==> src/rtl/multiword_adder_seq_pkg.sv <==
// multiword_adder_seq_pkg: shared FSM encoding and slice width for the multiword adder
package multiword_adder_seq_pkg;
  localparam int SLICE_W = 16;
  typedef enum logic [1:0] {
    IDLE = 2'd0,
    RUN  = 2'd1,
    DONE = 2'd2
  } state_e;
endpackage

==> src/rtl/multiword_adder_seq_adder.sv <==
// adder: 16-bit combinational slice adder with carry in/out
module adder
  import multiword_adder_seq_pkg::*;
(
  input  logic [SLICE_W-1:0] a_i,
  input  logic [SLICE_W-1:0] b_i,
  input  logic               cin_i,
  output logic [SLICE_W-1:0] sum_o,
  output logic               cout_o
);
  assign {cout_o, sum_o} = (SLICE_W+1)'(a_i) + (SLICE_W+1)'(b_i) + (SLICE_W+1)'(cin_i);
endmodule

==> src/rtl/multiword_adder_seq.sv <==
// multiword_adder_seq: WORDS x 16-bit add/sub computed one slice per cycle, LSB first
module multiword_adder_seq
  import multiword_adder_seq_pkg::*;
#(
  parameter int WORDS = 4
) (
  input  logic                     clk,
  input  logic                     rst,
  input  logic                     in_valid,
  output logic                     in_ready,
  input  logic                     op_sub,
  input  logic                     cin,
  input  logic [SLICE_W*WORDS-1:0] a,
  input  logic [SLICE_W*WORDS-1:0] b,
  output logic                     out_valid,
  input  logic                     out_ready,
  output logic [SLICE_W*WORDS-1:0] result,
  output logic                     cout,
  output logic                     ovf
);
  localparam int KW = $clog2(WORDS);
  state_e                          state_q, state_d;
  logic [KW-1:0]                   k_q, k_d;
  logic                            carry_q, carry_d;
  logic [WORDS-1:0][SLICE_W-1:0]   opa_q, opa_d, opb_q, opb_d, result_q, result_d;
  logic                            cout_q, cout_d, ovf_q, ovf_d;
  logic [SLICE_W-1:0]              sum;
  logic                            co;
  logic                            last;
  adder u_adder (
    .a_i   (opa_q[k_q]),
    .b_i   (opb_q[k_q]),
    .cin_i (carry_q),
    .sum_o (sum),
    .cout_o(co)
  );
  assign last      = k_q == KW'(WORDS-1);
  assign in_ready  = state_q == IDLE;
  assign out_valid = state_q == DONE;
  assign result    = result_q;
  assign cout      = cout_q;
  assign ovf       = ovf_q;
  // next state: latch operands in IDLE, one slice per RUN cycle, hold result in DONE
  always_comb begin
    state_d  = state_q;
    k_d      = k_q;
    carry_d  = carry_q;
    opa_d    = opa_q;
    opb_d    = opb_q;
    result_d = result_q;
    cout_d   = cout_q;
    ovf_d    = ovf_q;
    if (state_q == IDLE && in_valid) begin
      opa_d   = a;
      opb_d   = op_sub ? ~b : b;
      carry_d = op_sub | cin;
      k_d     = '0;
      state_d = RUN;
    end else if (state_q == RUN) begin
      result_d[k_q] = sum;
      carry_d       = co;
      k_d           = last ? k_q : k_q + 1'b1;
      state_d       = last ? DONE : RUN;
      cout_d        = last ? co : cout_q;
      ovf_d         = last ? (opa_q[WORDS-1][SLICE_W-1] == opb_q[WORDS-1][SLICE_W-1]) &&
                             (sum[SLICE_W-1] != opa_q[WORDS-1][SLICE_W-1]) : ovf_q;
    end else if (state_q == DONE && out_ready) begin
      state_d = IDLE;
    end
  end
  // state and datapath registers; reset aborts any operation in flight
  always_ff @(posedge clk or posedge rst) begin
    if (rst) begin
      state_q  <= IDLE;
      k_q      <= '0;
      carry_q  <= 1'b0;
      opa_q    <= '0;
      opb_q    <= '0;
      result_q <= '0;
      cout_q   <= 1'b0;
      ovf_q    <= 1'b0;
    end else begin
      state_q  <= state_d;
      k_q      <= k_d;
      carry_q  <= carry_d;
      opa_q    <= opa_d;
      opb_q    <= opb_d;
      result_q <= result_d;
      cout_q   <= cout_d;
      ovf_q    <= ovf_d;
    end
  end
endmodule

==> config.mk <==
export PLATFORM = ihp-sg13g2
export DESIGN_NAME = multiword_adder_seq
export DESIGN_NICKNAME = d
export VERILOG_FILES = /design/src/rtl/multiword_adder_seq_pkg.sv /design/src/rtl/multiword_adder_seq_adder.sv /design/src/rtl/multiword_adder_seq.sv
export SDC_FILE = /design/constraint.sdc
export NUM_CORES = 1
export LEC_CHECK = 0
export ABC_AREA = 1
export BUFFER_PORTS_ARGS = -buffer_cell sg13g2_buf_4
export CORE_MARGIN = 25
export CORE_UTILIZATION = 35
export CTS_BUF_LIST = sg13g2_buf_2 sg13g2_buf_4 sg13g2_buf_8
export DETAILED_ROUTE_END_ITERATION = 6
export GPL_ROUTABILITY_DRIVEN = 0
export SLEW_MARGIN = 20
export SYNTH_ARGS = -nofsm -noshare
export SYNTH_HDL_FRONTEND = slang
export SYNTH_SLANG_ARGS = --single-unit
==> constraint.sdc <==
create_clock -name clk -period 6.2 [get_ports clk]
set_input_delay 1.24 -clock clk [delete_from_list [all_inputs] [get_ports clk]]
set_output_delay 1.24 -clock clk [all_outputs]
set_load 0.01 [all_outputs]
==> impl_metrics.ini, run 1 <==
[drt]
wirelength_metal2_um = 18820
via_count = 7308
drc_errors = 0
wl_metal3_um = 20340
drt-total-wl_um = 39490
route.metal4.wl_um = 332
wire_per_inst_um = 31.47
route.antenna.remaining_nets = 0
drt_iter0_markers = 305
drt_first_pass_iters = 4
drt-vias-per-instance = 5.823

[synthesis]
ys_types = 25
syn_avg_cell_area_sq_um = 18.08
syn_area_sq_um = 17100
ys_ff_latch = 199
synthesis.nets = 1080
seq_area_frac_synth_pct = 57.01
synth_top_area_share_pct = 57.01
synthCells = 946
yosys_warnings = 1
yosys-top-cells-area = dfrbpq_1, mux2_1, xnor2_1
synth_top_cell_by_area = dfrbpq_1

[timing]
finClkSkew_ps = 7.431
drv_slew = 0
max_freq_ghz = 0.3561
rsz0062_at_grt = no
setup_violations = 0
hold_viol_final = 0
fanout_violations = 1
slew_headroom_pct = 84.53
post-route-min-period_ps = 2808
tightest_slew_ps = 388.0
fin_tns_setup_ps = 0
min_period_over_period_pct = 45.29
hold_ws_ps = 289.4

[floorplanning]
ios = 202
die_w_um = 271.0
die_y_um = 271.0
die_area_sq_um = 73460
initial_utilization_pct = 35.40
n_tap_cell = 0
rows = 58
coreArea_sq_um = 48300

[power]
total_power_mw = 2.771
vdd_drop_max_uv = 2231
powerDensity_nw_per_um2 = 128.6
power_leakage_nw = 1822

[worst_setup_path]
cp-endpoint = result[63]
cp-startpoint = k_q[0]
path_class = register to register
r2r-end = result[63]
crit_path_end_kind = register
critPathRequiredTime_ps = 6380
r2r_slack_ps = 3390
setup.worst_path.start_class = register
rr_worst_depth = 24
reg2reg_from = k_q[0]
cp.arrival_ps = 2990
path_max_fanout = 8

[clock_tree]
htreeDepth = 5
clk_pin_slew_ps = 30
clkLatencyLatePin_ps = 310
cts_hold_buffers = 0
clockRootBuffer = buf_8
cts_setup_buffers = 0
cts_buffers = 49
cts_resized = 0
cts.sinks = 199
cts_tree = done
clockBufferDepth = 3

[layout]
antenna-diode-count = 0
regArea_sq_um = 9749
drive_gt1_share_pct = 22.39
syn2layout_area_growth_pct = 25.98
nNetsFinal = 1384
multi_input_area_sq_um = 6681
fillers = 2846

[global_routing]
grt_pass1_wl_um = 58410
overflow = 0
antenna_found_initial = 0
grt_pass1_vias = 8021
grt_max_degree = 17
track_usage_pct = 7.077

[job]
drv_cap = 0

[min_path]
holdCritStartpoint = opb_q[2]
hold_class = register to register

[status]
status = finished with violations
violations = fanout limit

[placed_design]
dp_hpwl_um = 32380
numPortBuffers = 201
[layout by cell type, fill, tap and decap left out, types with 49 or more instances in the layout]
cell type / count
a21oi_1: 66
buf_8: 49
nor2_1: 98
xnor2_1: 71
buf_4: 201
buf_1: 107
nand2_1: 133
o21ai_1: 76
mux2_1: 62
dfrbpq_1: 199
[power by group]
part           switching, mW  total (mW)  internal [mW]
Sequential                 0        1.73           1.73
Clock                  0.358       0.942          0.583
Combinational         0.0450       0.101         0.0559
[synth_stat cells]
master    count
nor2_1       98
nor2b_2       1
buf_1        49
nand2_1     133
buf_4         1
nand2_2      19
inv_2         2
a221oi_1     10
nand3b_1      1
inv_1        39
and2_1       16
nand2b_1     10
nor2_2        4
buf_8         2
nand3_1      22
dfrbpq_1    199
a22oi_1      45
nor2b_1       6
o21ai_1      76
mux2_1       62
a21oi_1      66
xnor2_1      71
a21oi_2       5
buf_2         3
xor2_1        6
[layout make-up]
| type | instances | area share (%) |
|---|---|---|
| flip-flops and latches | 199 | 45.25 |
| multi-input cells | 651 | 31.01 |
| repair buffers | 308 | 17.15 |
| clock buffers | 49 | 5.365 |
| inverters | 41 | 1.053 |
| clock inverters | 7 | 0.1769 |
[cell families after synthesis]
group           Yosys count  synth area share (%)
simple gates            310                 14.28
compound gates          202                 11.66
buf+inv                  96                 3.926
xor+xnor                 77                 6.536
flops                   199                 57.01
mux                      62                 6.579
[sequential cells by signal (all words and copies together) (netlist names)]
name,count
result,64
ovf,1
opb_q,64
opa_q,64
carry_q,1
cout,1
state_q,2
k_q,2
[worst max-delay path, cell delays in order (launching register included)]
cell      delay [ps]
dfrbpq_1         190
buf_1            180
inv_2            100
nor2_2           100
buf_1            180
buf_1            260
a22oi_1          140
nand3_1           90
xor2_1           160
nand2_1           90
nand2_2           50
nand2_2           60
nand2_2           40
nand3_1          110
nand2_2           60
nand3_1           90
nand2_2           70
nand2_2           50
nand2_2           40
nand3_1          120
nand2_2           50
nand3_1          150
nand3_1          100
nand2_2          140
a21oi_2           80
[worst min-delay path by stage]
stage	to	slack, ps	cells past startpoint
final	opb_q[2]	290	2
after detailed placement	opb_q[41]	280	2
after floorplan	opb_q[48]	270	2
after global routing	opb_q[29]	300	2
after global placement	opb_q[47]	280	2
after CTS	opb_q[41]	290	2
[routing by layer]
metal | vias to the layer above | global-route usage [%] | part of all wire, %
Metal5 | - | 0 | 0
Metal2 | 3287 | 15.43 | 48
Metal3 | 72 | 13.04 | 51
Metal4 | 0 | 0.01177 | 0.84
Metal1 | 3949 | - | -
[per-stage QoR]
step,std cells,utilization [%],worst slack (ps),cell area (sq um)
CTS,1255,44.60,3401,21540
detailed placement,1199,42.13,3360,20350
global route,1255,44.60,3107,21540
global placement,1199,42.13,3430,20350
floorplan,946,-,1378,17100
finish,1255,44.60,3392,21540
No activity file was read; power rests on OpenSTA's default activity.
==> run 2, diff against run 1 <==
--- a/config.mk
+++ b/config.mk
@@ -5,7 +5,7 @@
 export SDC_FILE = /design/constraint.sdc
 export NUM_CORES = 1
 export LEC_CHECK = 0
-export ABC_AREA = 1
+export ABC_AREA = 0
 export BUFFER_PORTS_ARGS = -buffer_cell sg13g2_buf_4
 export CORE_MARGIN = 25
 export CORE_UTILIZATION = 35
==> constraint.sdc (replaced) <==
create_clock -name clk -period 2.4 [get_ports clk]
set_input_delay 0.48 -clock clk [delete_from_list [all_inputs] [get_ports clk]]
set_output_delay 0.48 -clock clk [all_outputs]
set_load 0.01 [all_outputs]
==> impl_metrics.ini, run 2 <==
[clock_tree]
clockRootBuffer = buf_8
clk_pin_slew_ps = 30
cts.sinks = 199
htreeDepth = 5
clkLatencyLatePin_ps = 310
cts_hold_buffers = 0
cts_buffers = 49
clockBufferDepth = 3
cts_tree = done

[synthesis]
synth_top_area_share_pct = 56.38
synthCells = 767
synth_flop_cell = dfrbpq_1
syn_avg_cell_area_sq_um = 22.54
ys_types = 33
syn_area_sq_um = 17290
ys_ff_latch = 199
seq_area_frac_synth_pct = 56.38
yosys-top-cells-area = dfrbpq_1, mux2_1, xnor2_1
synth_top_cell_by_area = dfrbpq_1
synth_most_common_cell = dfrbpq_1
ys_top_cells_by_count = dfrbpq_1, mux2_1, xnor2_1
yosys_warnings = 1
synthesis.nets = 901

[job]
drv_cap = 0

[worst_setup_path]
r2r_slack_ps = 150
crit_path_end_kind = register
cp-startpoint = k_q[1]
critPathRequiredTime_ps = 2590
reg2reg_from = k_q[1]
r2r-end = ovf
path_max_fanout = 8
cp.arrival_ps = 2440
setup.worst_path.start_class = register
rr_worst_depth = 13
path_class = register to register

[floorplanning]
coreArea_sq_um = 48620
initial_utilization_pct = 35.57
die_y_um = 272.3
die_area_sq_um = 74130
n_tap_cell = 0
ios = 202
rows = 58
die_w_um = 272.3

[power]
vdd_drop_max_uv = 6264
powerDensity_nw_per_um2 = 330.1
power_leakage_nw = 1855

[drt]
drt-total-wl_um = 38280
drc_errors = 0
wire_per_inst_um = 35.55
route.antenna.remaining_nets = 0
drt_iter0_markers = 257
via_count = 6493
drt_first_pass_iters = 4
drt-vias-per-instance = 6.029

[global_routing]
overflow = 0
antenna_found_initial = 0
grt_pass1_wl_um = 55220
track_usage_pct = 6.825
grt_max_degree = 17
grt_pass1_vias = 7309

[timing]
tightest_slew_ps = 396.9
hold_viol_final = 0
setup_violations = 0
finClkSkew_ps = 7.998
fanout_violations = 1
fin_tns_setup_ps = 0
drv_slew = 0
post-route-min-period_ps = 2247
slew_headroom_pct = 84.17
min_period_over_period_pct = 93.63
max_freq_ghz = 0.4450

[status]
violations = fanout limit
status = finished with violations

[layout]
fillers = 2735
regArea_sq_um = 9751
antenna-diode-count = 0
final_common_cell = buf_4
nNetsFinal = 1206
syn2layout_area_growth_pct = 25.61
drive_gt1_share_pct = 25.07
final_core_util_pct = 44.67
mostFrequentLayoutCells = buf_4, dfrbpq_1, mux2_1
multi_input_area_sq_um = 6980

[min_path]
holdCritStartpoint = opb_q[45]
min_path_cells = 2
holdPathEnd = opb_q[45]
hold_class = register to register

[placed_design]
dp_hpwl_um = 31530
numPortBuffers = 201
run 2: changes by cell type after synthesis, moves of 7 or more:
cell      change
nand2_2      -18
nand2b_1      -8
xnor2_1      +15
o21ai_1       +7
inv_1        -27
mux4_1       +32
nand3_1      -21
a22oi_1      -45
a21oi_1      -49
mux2_1       +54
or2_1        +14
nor2_1       -69
buf_1        -10
nand2_1      -51
run 2: metal layers:
metal / wire length [um] / part of all wire, % / GRT usage, %
Metal4: 361 / 0.94 / 0
Metal3: 20660 / 54 / 13.23
Metal2: 17270 / 45 / 14.05
Metal5: 0 / 0 / 0
run 2: how the worst max path moves through the flow:
stage           to  slack (ps)
4_1_cts        ovf          40
3_5_place_dp   ovf          60
6_report       ovf         150
5_1_grt        ovf         -20
2_1_floorplan  ovf         470
3_3_place_gp   ovf         110
run 2: critical path, stage by stage, from the launching register on:
cell and delay, ps:
dfrbpq_1 180, buf_4 150, buf_1 140, mux4_1 280
xnor2_1 130, or2_1 140, nor4_1 190, a221oi_1 110
buf_2 120, o21ai_1 70, a21oi_1 110, nor3_2 220
and4_1 210, or3_1 80
run 2: what timing repair did:
item                                    in CTS  in global routing
setup buffers                                0                  2
endpoints found under the setup margin       0                  8
resized for setup                            0                  2
run 2: metrics by stage:
stage               instance area [sq um]  worst slack [ps]  std cells  hold slack (ps)  total power, mW
floorplan                           17300             467.6        767            262.0            4.613
CTS                                 21700             37.70       1075            283.1            7.204
finish                              21720             152.9       1077            279.3            7.171
detailed placement                  20500             56.05       1019            275.6            4.788
global placement                    20500             110.4       1019            273.4            4.786
global route                        21720            -19.76       1077            295.9            7.348
run 2: power by group:
group / total (mW) / internal [mW] / switching, mW
logic: 0.265 / 0.146 / 0.119
clock network: 2.43 / 1.50 / 0.923
registers: 4.48 / 4.48 / 0
total: 7.17 / 6.13 / 1.04
run 2: cell families (layout without fill, tap and decap cells):
group	count (synthesis)	after routing	share of synthesized area, %
buffers and inverters	61	371	3.253
AO/OA/AOI/OAI	109	109	5.971
multiplexers	148	148	19.22
XOR/XNOR	95	95	7.975
flip-flops	199	199	56.38
AND/OR/NAND/NOR	155	155	7.198
run 2: layout make-up:
cell class                 count  area share (%)
sequential                   199           44.89
multi-input combinational    507           32.14
clock buffer                  49           5.321
inverter                      13          0.3592
clock inverter                 7          0.1754
timing repair buffer         302           17.12
==> run 3, diff against run 2 <==
--- a/config.mk
+++ b/config.mk
@@ -7,7 +7,8 @@
 export LEC_CHECK = 0
 export ABC_AREA = 0
 export BUFFER_PORTS_ARGS = -buffer_cell sg13g2_buf_4
-export CORE_MARGIN = 25
+export CAP_MARGIN = 20
+export CORE_MARGIN = 22
 export CORE_UTILIZATION = 35
 export CTS_BUF_LIST = sg13g2_buf_2 sg13g2_buf_4 sg13g2_buf_8
 export DETAILED_ROUTE_END_ITERATION = 6
==> impl_metrics.ini, run 3 (same netlist as run 2, synthesis figures left out) <==
[drt]
wirelength_metal2_um = 17310
wl_metal3_um = 20050
drt_first_pass_iters = 4
drt-total-wl_um = 37560
route.antenna.remaining_nets = 0
via_count = 6513
drt_iter0_markers = 226
drt-vias-per-instance = 6.019
drc_errors = 0
wire_per_inst_um = 34.71
route.metal4.wl_um = 200

[timing]
max_freq_ghz = 0.4546
rsz0062_at_grt = no
hold_ws_ps = 281.5
drv_slew = 0
slew_headroom_pct = 82.63
hold_viol_final = 0
fin_tns_setup_ps = 0
fanout_violations = 1
post-route-min-period_ps = 2200
min_period_over_period_pct = 91.66
tightest_slew_ps = 435.4
setup_violations = 0
finClkSkew_ps = 10.58

[global_routing]
grt-busiest-layer = Metal2
grt_max_degree = 17
track_usage_pct = 7.071
overflow = 0
grt_pass1_vias = 7347
grt_util_metal3_pct = 13.54
use_metal4_pct = 0.03717
grt_pass1_wl_um = 55260
metal2_usage_pct = 14.76
antenna_found_initial = 0

[power]
vdd_drop_max_uv = 8333
powerDensity_nw_per_um2 = 329.3
power_leakage_nw = 1846

[worst_setup_path]
crit_path_end_kind = register
cp.arrival_ps = 2390
r2r_slack_ps = 200
crit_top_cell = a221oi_1
rr_worst_depth = 11
critPathBufInv = 1
path_max_fanout = 7
critPathRequiredTime_ps = 2590
path_cells = buf_8, mux4_1, and2_1, a221oi_1, nand2_2, a221oi_1, o21ai_1, and3_1, nor3_2, and4_1, or3_1
cpPeakStageDelay_ps = 300
path_class = register to register
slowest_stage = mux4_1
reg2reg_from = k_q[1]
setup.worst_path.start_class = register
critPathTopFamily = simple AND/OR/NAND/NOR gates
r2r-end = ovf

[floorplanning]
coreArea_sq_um = 48620
die_area_sq_um = 70900
die_w_um = 266.3
die_y_um = 266.3
initial_utilization_pct = 35.57
rows = 58
n_tap_cell = 0
ios = 202

[clock_tree]
clockBufferDepth = 3
cts_buffers = 49
cts.sinks = 199
cts_tree = done
clk_pin_slew_ps = 30
clkLatencyLatePin_ps = 310
clockRootBuffer = buf_8
htreeDepth = 5

[placed_design]
numPortBuffers = 201
dp_hpwl_um = 30960

[min_path]
holdCritStartpoint = opb_q[14]
min_path_cells = 2
hold_class = register to register
holdPathEnd = opb_q[14]

[status]
violations = fanout limit
status = finished with violations

[layout]
drive_gt1_share_pct = 25.05
mostFrequentLayoutCells = buf_4, dfrbpq_1, mux2_1
syn2layout_area_growth_pct = 25.94
nNetsFinal = 1211
final_common_cell = buf_4
antenna-diode-count = 0

[job]
drv_cap = 0
-- run 3: cell count changes in the layout (fill, tap and decap cells not counted) --
| cell | change |
|---|---|
| buf_4 | -2 |
| buf_1 | +3 |
| dfrbpq_1 | +1 |
| buf_2 | +2 |
| dfrbpq_2 | -1 |
| buf_8 | +2 |
-- run 3: area by class of cell --
type	instances	area, sq um
inverter	13	78.02
multi-input combinational	507	6980
clock inverter	7	38.10
timing repair buffer	307	3776
fill	2761	26840
sequential	199	9749
clock buffer	49	1156
-- run 3: worst max-delay path by stage --
| stage | start | to | slack, ps | cells after the start |
|---|---|---|---|---|
| 3_5_place_dp | k_q[0] | ovf | 90 | 12 |
| 2_1_floorplan | k_q[0] | ovf | 470 | 11 |
| 5_1_grt | k_q[1] | ovf | 30 | 11 |
| 3_3_place_gp | k_q[1] | ovf | 190 | 11 |
| 4_1_cts | k_q[0] | ovf | 80 | 12 |
| 6_report | k_q[1] | ovf | 200 | 11 |
-- run 3: tightest hold or removal path, cell delays in order (launching register included) --
cell and delay, ps:
dfrbpq_1 180, nand2_1 40, o21ai_1 40
-- run 3: what timing repair did --
action / in CTS / in global routing
gates resized for setup: 0 / 2
hold buffers: 0 / 0
endpoints found under the setup margin: 0 / 1
hold endpoints to repair: 0 / 0
setup buffers: 0 / 3
-- run 3: metal layers --
layer	up-vias	share of wire, %
Metal5	-	0
Metal3	46	53
Metal1	3480	-
Metal4	0	0.53
Metal2	2987	46
-- run 3: metrics by stage --
step	std cells	setup WS, ps	util [%]	area, sq um	total power [mW]
after floorplan	767	467.6	-	17300	4.613
after global placement	1023	186.5	42.28	20560	4.784
after detailed placement	1023	88.92	42.28	20560	4.785
after CTS	1079	83.95	44.74	21750	7.196
after global routing	1082	27.05	44.79	21780	7.337
final	1082	200.2	44.79	21780	7.171
-- run 3: where the power goes --
part,internal (mW),switching [mW],total [mW]
registers,4.48,0,4.48
clock network,1.50,0.924,2.43
logic,0.146,0.118,0.264
